--- src/rtl/byte_realigner.sv ---
`default_nettype none
// ============================================================================
// byte_realigner : strips a per-frame leading-byte offset from a word stream
//                  and emits a left-justified stream with sop/eop/byte count.
// Revision       : 1.0
// ============================================================================
module byte_realigner #(
    parameter int BITDATA = 32,
    parameter int SHW     = $clog2(BITDATA/8)
) (
    input  logic               clk,
    input  logic               rst,
    input  logic               in_valid,
    output logic               in_ready,
    input  logic [BITDATA-1:0] in_data,
    input  logic               in_sop,
    input  logic               in_eop,
    input  logic [SHW-1:0]     in_shift,
    output logic               out_valid,
    output logic [BITDATA-1:0] out_data,
    output logic               out_sop,
    output logic               out_eop,
    output logic [SHW:0]       out_nbytes,
    output logic               protocol_err
);

    localparam int           B         = BITDATA/8;
    localparam logic [SHW:0] C_NB_FULL = (SHW+1)'(B);

    localparam logic [1:0] ST_IDLE  = 2'd0;
    localparam logic [1:0] ST_HEAD  = 2'd1;
    localparam logic [1:0] ST_BODY  = 2'd2;
    localparam logic [1:0] ST_FLUSH = 2'd3;

    logic [1:0]         state_q, state_d;
    logic [BITDATA-1:0] prev_q, prev_d;
    logic [SHW-1:0]     s_q, s_d;
    logic               first_q, first_d;

    logic               vld_q, vld_d;
    logic [BITDATA-1:0] data_q, data_d;
    logic               sop_q, sop_d;
    logic               eop_q, eop_d;
    logic [SHW:0]       nb_q, nb_d;
    logic               err_q, err_d;

    logic               w_accept;
    logic               w_start;
    logic [SHW+2:0]     w_sh;
    logic [BITDATA-1:0] w_join;
    logic [BITDATA-1:0] w_tail;

    assign in_ready = ~rst & (state_q != ST_FLUSH);
    assign w_accept = in_valid & in_ready;

    // The held word supplies the leading bytes; the new word fills the top.
    assign w_sh   = {s_q, 3'b000};
    assign w_join = BITDATA'({in_data, prev_q} >> w_sh);
    assign w_tail = prev_q >> w_sh;

    always_comb begin
        state_d = state_q;
        prev_d  = prev_q;
        s_d     = s_q;
        first_d = first_q;
        vld_d   = 1'b0;
        data_d  = '0;
        sop_d   = 1'b0;
        eop_d   = 1'b0;
        nb_d    = '0;
        err_d   = 1'b0;
        w_start = 1'b0;

        case (state_q)
            ST_IDLE: begin
                if (w_accept) begin
                    if (in_sop) w_start = 1'b1;
                    else        err_d   = 1'b1;
                end
            end
            ST_HEAD, ST_BODY: begin
                if (w_accept) begin
                    if (in_sop) begin
                        // Old frame is abandoned silently; new one starts fresh.
                        err_d   = 1'b1;
                        w_start = 1'b1;
                    end else if (s_q == '0) begin
                        vld_d  = 1'b1;
                        data_d = in_data;
                        nb_d   = C_NB_FULL;
                        eop_d  = in_eop;
                        if (in_eop) state_d = ST_IDLE;
                    end else begin
                        vld_d   = 1'b1;
                        data_d  = w_join;
                        nb_d    = C_NB_FULL;
                        sop_d   = first_q;
                        first_d = 1'b0;
                        prev_d  = in_data;
                        state_d = in_eop ? ST_FLUSH : ST_BODY;
                    end
                end
            end
            ST_FLUSH: begin
                vld_d   = 1'b1;
                data_d  = w_tail;
                nb_d    = C_NB_FULL - {1'b0, s_q};
                eop_d   = 1'b1;
                sop_d   = first_q;
                first_d = 1'b0;
                state_d = ST_IDLE;
            end
            default: state_d = ST_IDLE;
        endcase

        if (w_start) begin
            s_d = in_shift;
            if (in_shift == '0) begin
                vld_d   = 1'b1;
                data_d  = in_data;
                nb_d    = C_NB_FULL;
                sop_d   = 1'b1;
                eop_d   = in_eop;
                first_d = 1'b0;
                state_d = in_eop ? ST_IDLE : ST_BODY;
            end else begin
                prev_d  = in_data;
                first_d = 1'b1;
                state_d = in_eop ? ST_FLUSH : ST_HEAD;
            end
        end
    end

    always_ff @(posedge clk) begin
        if (rst) begin
            state_q <= ST_IDLE;
            prev_q  <= '0;
            s_q     <= '0;
            first_q <= 1'b0;
            vld_q   <= 1'b0;
            data_q  <= '0;
            sop_q   <= 1'b0;
            eop_q   <= 1'b0;
            nb_q    <= '0;
            err_q   <= 1'b0;
        end else begin
            state_q <= state_d;
            prev_q  <= prev_d;
            s_q     <= s_d;
            first_q <= first_d;
            vld_q   <= vld_d;
            data_q  <= data_d;
            sop_q   <= sop_d;
            eop_q   <= eop_d;
            nb_q    <= nb_d;
            err_q   <= err_d;
        end
    end

    assign out_valid    = vld_q;
    assign out_data     = data_q;
    assign out_sop      = sop_q;
    assign out_eop      = eop_q;
    assign out_nbytes   = nb_q;
    assign protocol_err = err_q;

endmodule
`default_nettype wire

--- config.mk ---
export PLATFORM = asap7
export DESIGN_NAME = byte_realigner
export DESIGN_NICKNAME = d
export VERILOG_FILES = /design/src/rtl/byte_realigner.sv
export SDC_FILE = /design/constraint.sdc
export NUM_CORES = 1
export LEC_CHECK = 0
export ABC_AREA = 1
export BUFFER_PORTS_ARGS = -buffer_cell BUFx2_ASAP7_75t_R
export CAP_MARGIN = 20
export CELL_PAD_IN_SITES_DETAIL_PLACEMENT = 0
export CELL_PAD_IN_SITES_GLOBAL_PLACEMENT = 1
export CORE_MARGIN = 1
export CORE_UTILIZATION = 41
export CORNER = TC
export DETAILED_ROUTE_END_ITERATION = 10
export PLACE_DENSITY_LB_ADDON = 0.1
export SYNTH_ARGS = -nofsm -noshare
export SYNTH_HDL_FRONTEND = slang
export SYNTH_SLANG_ARGS = --single-unit
--- constraint.sdc ---
# times in ps, capacitances in fF
create_clock -name clk -period 290 [get_ports clk]
set_clock_uncertainty 15 [all_clocks]
set_input_delay 72.5 -clock clk [delete_from_list [all_inputs] [get_ports clk]]
set_output_delay 72.5 -clock clk [all_outputs]
set_load 0.5 [all_outputs]
# After elaboration in Yosys (flattened, before gate mapping)
# Index checks and enable logic that the tools add are counted.
# op_classes
add_sub_neg	1
eq_ne	8
shift	2
n_mux	54
bitwise	3
n_reduce_logical	8
# ops
operator	n
two-way mux 32 bit	11
one-hot mux 32 bit (2 select lines)	1
right shift 64 x 5 -> 32 bit	1
right shift 32 x 5 -> 32 bit	1
two-way mux 1 bit	23
two-way mux 2 bit	8
two-way mux 3 bit	4
one-hot mux 1 bit (2 select lines)	5
inequality test 3 bit (second input constant)	3
AND reduction 4 bit	2
logical NOT 2 bit	3
one-hot mux 3 bit (2 select lines)	1
equality test 2 bit (second input constant)	2
inequality test 4 bit (second input constant)	1
one-hot mux 2 bit (2 select lines)	1
nonzero test 3 bit	1
OR reduction 3 bit	1
subtractor 3 x 2 -> 3 bit (first input constant)	1
AND 1 bit	2
equality test 2 x 1 -> 1 bit (second input constant)	1
inequality test 2 bit (second input constant)	1
OR reduction 2 bit	1
NOT 1 bit	1
# word_totals
register_bits	76
in_bits	39

# Depth between registers and ports, before layout
# Gate-level depths: netlist of the first run.
# depth
depth_word	7
depth_mapped	10
ltp_nobuf	8

# Worst setup path before layout of the first run
# OpenSTA, ideal clock, no wires.
# synth_timing
kind	input port to flip-flop
start	input port rst
end	register prev_q[10]
setup_ps	21.5
arrival_ps	279.9
t_required_ps	253.5
setup_slack_ps	-26.4
path_stages	10
n_path_buf	2
cell_sequence	BUFx6f INVx4 OAI21x1 NOR2x2 NAND3x2 NAND2x2 INVx3 BUFx4f NAND2x1 AOI21x1
# synth_via
elab_chain_len	7
# synth_lines
item	line_no	rtl
start, declared	12	input logic rst,
NOT 1 bit	53	assign in_ready = ~rst & (state_q != ST_FLUSH);
AND 1 bit	53	
AND 1 bit	54	assign w_accept = in_valid & in_ready;
two-way mux 32 bit	82	if (w_accept) begin
two-way mux 32 bit	74	case (state_q)
two-way mux 32 bit	118	if (in_shift == '0) begin
two-way mux 32 bit	116	if (w_start) begin
end signal, assigned	148	prev_q <= prev_d;
end, declared	36	logic [BITDATA-1:0] prev_q, prev_d;
# Parallel ways exist; a longest one is shown, timed or not.
# A chain may end at the register's enable or synchronous reset.

# Worst setup path after layout of the first run
# layout_timing
start	register state_q[1]
end	register prev_q[1]
# layout_via
elab_chain_len	7
# layout_lines
item	line_no	rtl
start, declared	35	logic [1:0] state_q, state_d;
start signal, assigned	147	state_q <= state_d;
inequality test 2 bit	53	
AND 1 bit	53	
AND 1 bit	54	
two-way mux 32 bit	82	
two-way mux 32 bit	74	
two-way mux 32 bit	118	
two-way mux 32 bit (*)	116	
# Mark *: on every way between the ends. The rest lies on a longest branch, timed or not.

==> results of run 1 <==
==> cell families (layout without fill, tap and decap cells) <==
family                    count (synthesis)  in the layout  share of synthesized area
and+or+nand+nor                         267            267                      0.319
AOI/OAI and AO/OA                       193            193                      0.288
buffers and inverters                   142            252                      0.103
DFF                                      76             76                      0.286
xor gates and xnor gates                  2              2                    0.00413
==> stage by stage <==
stage	power, mW	instance area [sq um]
3_3_place_gp	0.479	89.1
4_1_cts	0.712	91.4
5_1_grt	0.733	92.5
3_5_place_dp	0.480	89.1
6_report	0.713	92.5
2_1_floorplan	0.441	79.1
==> cells in the mapped netlist, types with 9 or more instances <==
cell type / number / share of area
NAND2x1: 165 / 0.19
DFFHQNx1: 76 / 0.29
OA21x2: 9 / 0.012
OAI21x1: 36 / 0.054
AND3x1: 16 / 0.018
AO21x1: 19 / 0.021
INVx1: 94 / 0.053
NAND3x1: 9 / 0.019
BUFx2: 35 / 0.033
OR3x1: 9 / 0.010
AOI21x1: 103 / 0.15
NOR2x1: 57 / 0.064
AOI22x1: 15 / 0.028
==> metal layers <==
metal	wire length [microns]	up-vias	track usage
M5	62	0	0.0282
M6	0	0	0
M2	771	3234	0.221
M3	889	264	0.185
M4	139	55	0.0246
M7	0	-	0
M1	-	2371	-
==> registers in the layout (all words and copies together) (netlist names) <==
name	cells
out_sop	1
s_q	2
state_q	2
protocol_err	1
prev_q	32
out_nbytes	3
out_eop	1
out_valid	1
out_data	32
first_q	1
==> final timing paths <==
kind | start | to | slack [ps] | cells after the start
worst max-delay path | state_q[1] | prev_q[1] | 1 | 8
worst min-delay path | in_shift[0] | s_q[0] | 12 | 2
worst max register to register | state_q[1] | prev_q[1] | 1 | 8
worst min register to register | first_q | first_q | 52 | 2
==> area by class of cell <==
class / count / area, sq um
clock inverter: 1 / 0.0729
timing repair inverter: 1 / 0.0583
sequential: 76 / 22.2
clock buffer: 15 / 1.97
timing repair buffer: 137 / 12.3
fill: 1040 / 92.7
multi-input combinational: 462 / 48.5
inverter: 98 / 4.52
tap: 100 / 2.92
==> worst register-to-register path, stage by stage (launching register included) <==
cell and delay (ps):
DFFHQNx1 72, OAI21x1 41, NOR2x2 27, NAND3x2 22, NAND2x2 21, INVx4 19
BUFx6f 29, NAND2x1 15, AOI21x1 12
==> timing repair <==
| action | 4_1_cts | 5_1_grt |
|---|---|---|
| setup endpoints to repair | 32 | 57 |
| gates resized for setup | 1 | 14 |
| setup buffers | 3 | 3 |
| cloned | 0 | 1 |
| pin swaps | 1 | 4 |
| hold buffers | 0 | 0 |
==> power by group through the flow <==
stage | Combinational [mW] | Clock [mW] | Sequential (mW)
CTS | 0.144 | 0.244 | 0.323
global placement | 0.142 | 0 | 0.337
finish | 0.147 | 0.242 | 0.323
global route | 0.154 | 0.255 | 0.324
detailed placement | 0.143 | 0 | 0.337
floorplan | 0.105 | 0 | 0.336
==> impl_results.md, run 1 <==
- Static leakage: between 90 and 100 nW
- Worst IR Drop VDD: approximately 2300 uV
- FP Rows: 50
- Mapped Cells: around 700
- TritonCTS buffer count: 9
- PortBufs: 78
- Tightest Pin Transition: between 150 and 200 ps
- F_max: 3460 MHz
- CP Class: register to register
- Critical Path Max Stage Delay: slightly above 70 ps
- Synthesized cell area: 77.6 sq um
- DP Worst Slack: -7.07 ps
- Core Util, Final: 0.500
- Minimum hold slack: roughly 12 ps
- # IOs: between 70 and 80
- Clock power frac: 0.340
- CP delay by family, top: simple AND/OR/NAND/NOR gates
- Clk buf depth: 2
- Fin. Hold Viols: 0
- Asr flop ratio synth: 0
- Critical path's slowest cell: DFFHQNx1
- RSZ-0062 raised after global routing: true
- Htree depth: 3
- Sequential share of the synthesized area: 0.286
- Vias/cell: ~6.7
- Worst path required time: roughly 320 ps
- Leading cell type in the layout, fill and taps excluded: NAND2x1
- WP buf/inv: 2
- GRT Residual Overflow: 0
- Initial DRC count: ~100
- Post-synth net total: just over 700
- Worst-Skew Late Latency: 66 ps
- Router iterations before antenna repair: 3
- Logic pwr share: 0.206
- Starting Density: 0.419
- DRT antenna net count: 0
- Count of final setup violators: 0
- Vias in the first global route: 5682
- TritonCTS clock tree: built
- Sequential power share: 0.454
- Post-DP HPWL: 1380 microns
- Max FO, Critical Path: 6
- Clk pin slew, worst setup/hold paths: 25 ps
- Nets@finish: ~820
- P per Cell Area: 7700 nW/um^2
- Internal Pwr Total: ~0.5 mW
- Dpl cells: 867
- Yosys cell types: 32
- DR DRC count: 0
- Routed WL per cell: about 2.1 microns
- Final wirelength: about 1900 microns
- Cell Chain, Critical Path: OAI21x1 -> NOR2x2 -> NAND3x2 -> NAND2x2 -> INVx4 -> BUFx6f -> NAND2x1 -> AOI21x1
- CTS Sinks: 76
- Die width: approximately 16 microns
- NetSw: approximately 0.21 mW
- Synthesis Warnings: 1
- Hold crit path type: primary input to register
- Tcrit/Tclk final: 0.996
- Crit end category: register
- Arr. time, crit path: 323 ps
- Most used DFF post-synth: DFFHQNx1
- Final min period: roughly 290 ps
- Die height: 15.8 microns
- Setup TNS Final: 0 ps
- Slew HR: 0.408
- Share of cells above drive strength 1: 0.257
- Final cell count without fillers: 890
- Syn avg cell area: approximately 0.11 sq um
- Switch share: 0.302
- Final slew viol count: 0
- Via Count: a little under 6000
- First-pass GRT wire length: ~2900 microns
- Die area: ~250 sq um
- Commonest non-fill, non-tap cells in the layout: NAND2x1 (152), AOI21x1 (103), INVx1 (92), BUFx2 (76), DFFHQNx1 (75)
- Worst setup margin: approximately 1.3 ps
- RePlAce Congestion: between 0.5 and 0.6
- Largest net degree at the start of global routing: between 60 and 70
- Area delta synth->final: 19.2%
- Status: completed
- ANT cells: 0
- Clk root buf: BUFx4
- Global Route Usage Sum: 0.0943
- FF+latch count, synth: 76
- Max cap viols: 0
- Nature of the critical path startpoint: register
- Core area: 185 sq um
No activity file was read; power rests on OpenSTA's default activity.
==> run 2, diff against run 1 <==
--- a/config.mk
+++ b/config.mk
@@ -11,8 +11,9 @@
 export CELL_PAD_IN_SITES_DETAIL_PLACEMENT = 0
 export CELL_PAD_IN_SITES_GLOBAL_PLACEMENT = 1
 export CORE_MARGIN = 1
-export CORE_UTILIZATION = 41
+export CORE_UTILIZATION = 42
 export CORNER = TC
+export CTS_BUF_LIST = BUFx4_ASAP7_75t_R BUFx8_ASAP7_75t_R
 export DETAILED_ROUTE_END_ITERATION = 10
 export PLACE_DENSITY_LB_ADDON = 0.1
 export SYNTH_ARGS = -nofsm -noshare
==> constraint.sdc (replaced) <==
# times in ps, capacitances in fF
create_clock -name clk -period 290 [get_ports clk]
set_clock_uncertainty 15 [all_clocks]
set_input_delay 0 -clock clk [delete_from_list [all_inputs] [get_ports clk]]
set_output_delay 0 -clock clk [all_outputs]
set_load 0.5 [all_outputs]
==> run 2 against run 1 <==
Sequential share of layout area is 1.7 points lower; largest cell class unchanged; non-clock buffer count is 126 higher; worst setup slack better by 1.9 ps; wire length is 5.5% higher; clock-buffer cell count is 2 lower; flip-flop and latch count stayed put; via count is 9.7% higher; first-iteration DRC count is 35% lower; critical path depth is 1 lower; clock power is 25% lower; total power is 5.1% lower; global-route usage is 0.56 points higher.
==> impl_results.md, run 2 (synthesis gave the netlist of run 1 again) <==
- Status: completed
- NetSw: 0.207 mW
- Tightest Pin Transition: about 180 ps
- Area after DPL: 87.1 sq um
- Static leakage: 94.8 nW
- Tot Pwr: roughly 0.68 mW
- DP Worst Slack: 1.09 ps
- Starting Density: 0.424
- Router iterations before antenna repair: 2
- GRT Residual Overflow: 0
- Critical Path Max Stage Delay: between 60 and 70 ps
- Leading cell type in the layout, fill and taps excluded: BUFx2
- Sequential power share: 0.478
- Count of final setup violators: 0
- Die height: ~16 microns
- RePlAce Congestion: ~0.56
- Fillers: between 1000 and 1500
- Slew HR: 0.437
- Crit end category: register
- CP Class: register to register
- Vias in the first global route: 6219
- Fin. Hold Viols: 0
- Final cell count without fillers: between 1000 and 1500
- Core area: approximately 180 sq um
- Vias/cell: 6.42
- DR DRC count: 0
- Worst path required time: approximately 330 ps
- Share of cells above drive strength 1: 0.345
- # IOs: just under 80
- FP Rows: 50
- Max cap viols: 0
- TritonCTS clock tree: built
- Min-delay src: rst
- Arr. time, crit path: 329 ps
- Global Route Usage Sum: 0.100
- F_max: approximately 3500 MHz
- Final wirelength: 1970 microns
- Die area: 243 sq um
- Die width: between 15 and 20 microns
- Worst IR Drop VDD: ~2000 uV
- Dpl cells: around 860
- RR Startpoint: state_q[1]
- Commonest non-fill, non-tap cells in the layout: BUFx2 (216), NAND2x1 (159), AOI21x1 (103), INVx1 (91), DFFHQNx1 (75)
- RSZ-0062 raised after global routing: true
- Area delta synth->final: 28.2%
- Clk root buf: BUFx4
- Initial DRC count: about 70
- ANT cells: 0
- Setup crit start: state_q[1]
- Worst-Skew Late Latency: about 65 ps
- Core Util, Final: 0.544
- Internal Pwr Total: between 0.4 and 0.5 mW
- Nature of the critical path startpoint: register
- P per Cell Area: 6790 nW/um^2
- Largest net degree at the start of global routing: 63
- Routed WL per cell: between 1.5 and 2 microns
- Clock power frac: 0.268
- TritonCTS buffer count: 9
- DRT antenna net count: 0
- Logic pwr share: 0.253
- Final min period: 287 ps
- Final Cell Area: 99.5 sq um
- Cell Chain, Critical Path: OAI21x1 -> NOR3x2 -> NAND2x2 -> NAND2x2 -> BUFx12f -> NAND2x1 -> AOI21x1
- Worst setup margin: 3.13 ps
- PortBufs: between 70 and 80
- Clk buf depth: 2
- Nets@finish: 949
- Via Count: ~6500
- Minimum hold slack: about 0.29 ps
- Cell mode on critical path: NAND2x2
- Final slew viol count: 0
- Htree depth: 3
- Clk pin slew, worst setup/hold paths: 22 ps
- Tcrit/Tclk final: 0.989
- CTS Sinks: 76
- First-pass GRT wire length: between 3000 and 4000 microns
- Max FO, Critical Path: 32
- Hold crit path type: primary input to register
- Post-DP HPWL: around 1300 microns
- Critical path's slowest cell: DFFHQNx1
- Switch share: 0.306
- Setup TNS Final: 0 ps
==> run 2: cell types whose count changed in the layout (fill, tap and decap cells not counted), sizes merged <==
| cell | before | now |
|---|---|---|
| BUF | 152 | 276 |
| INV | 100 | 98 |
==> run 2: cell type report <==
class,instances,area [sq um],area share
multi-input combinational,462,47.9,0.481
sequential,76,22.2,0.223
timing repair buffer,263,20.8,0.209
inverter,98,4.45,0.0447
tap,100,2.92,0.0293
clock buffer,13,1.33,0.0133
==> run 2: repair_timing <==
action / CTS / global route
setup endpoints to repair: 15 / 65
pin swaps: 1 / 4
setup buffers: 0 / 5
hold buffers: 139 / 0
gates resized for setup: 0 / 12
endpoints found under the hold margin: 75 / 0
==> run 2: power by group through the flow <==
stage          combinational [mW]  clock, mW  sequential (mW)
6_report                    0.171      0.181            0.323
5_1_grt                     0.179      0.196            0.324
4_1_cts                     0.168      0.187            0.324
3_5_place_dp                0.137          0            0.337
3_3_place_gp                0.137          0            0.337
2_1_floorplan               0.101          0            0.336
==> run 2: final timing paths <==
kind,cells past startpoint,slack [ps],end
max reg2reg,7,3,prev_q[4]
min reg2reg,2,51,first_q
max,7,3,prev_q[4]
min,4,0.3,state_q[1]
==> run 2: per-layer routing <==
metal | up-vias | global-route usage | wire [microns]
M7 | - | 0 | 0
M6 | 0 | 0 | 0
M5 | 0 | 0.0270 | 53
M4 | 53 | 0.0214 | 144
M3 | 307 | 0.204 | 948
M2 | 3519 | 0.233 | 819
M1 | 2618 | - | -
==> run 2: worst max-delay path, delay by kind of cell, from the launching register on <==
kind / cells / cell delay [ps]
AO/OA/AOI/OAI: 2 / 53
buffers and inverters: 1 / 29
flip-flops: 1 / 68
AND/OR/NAND/NOR: 4 / 94
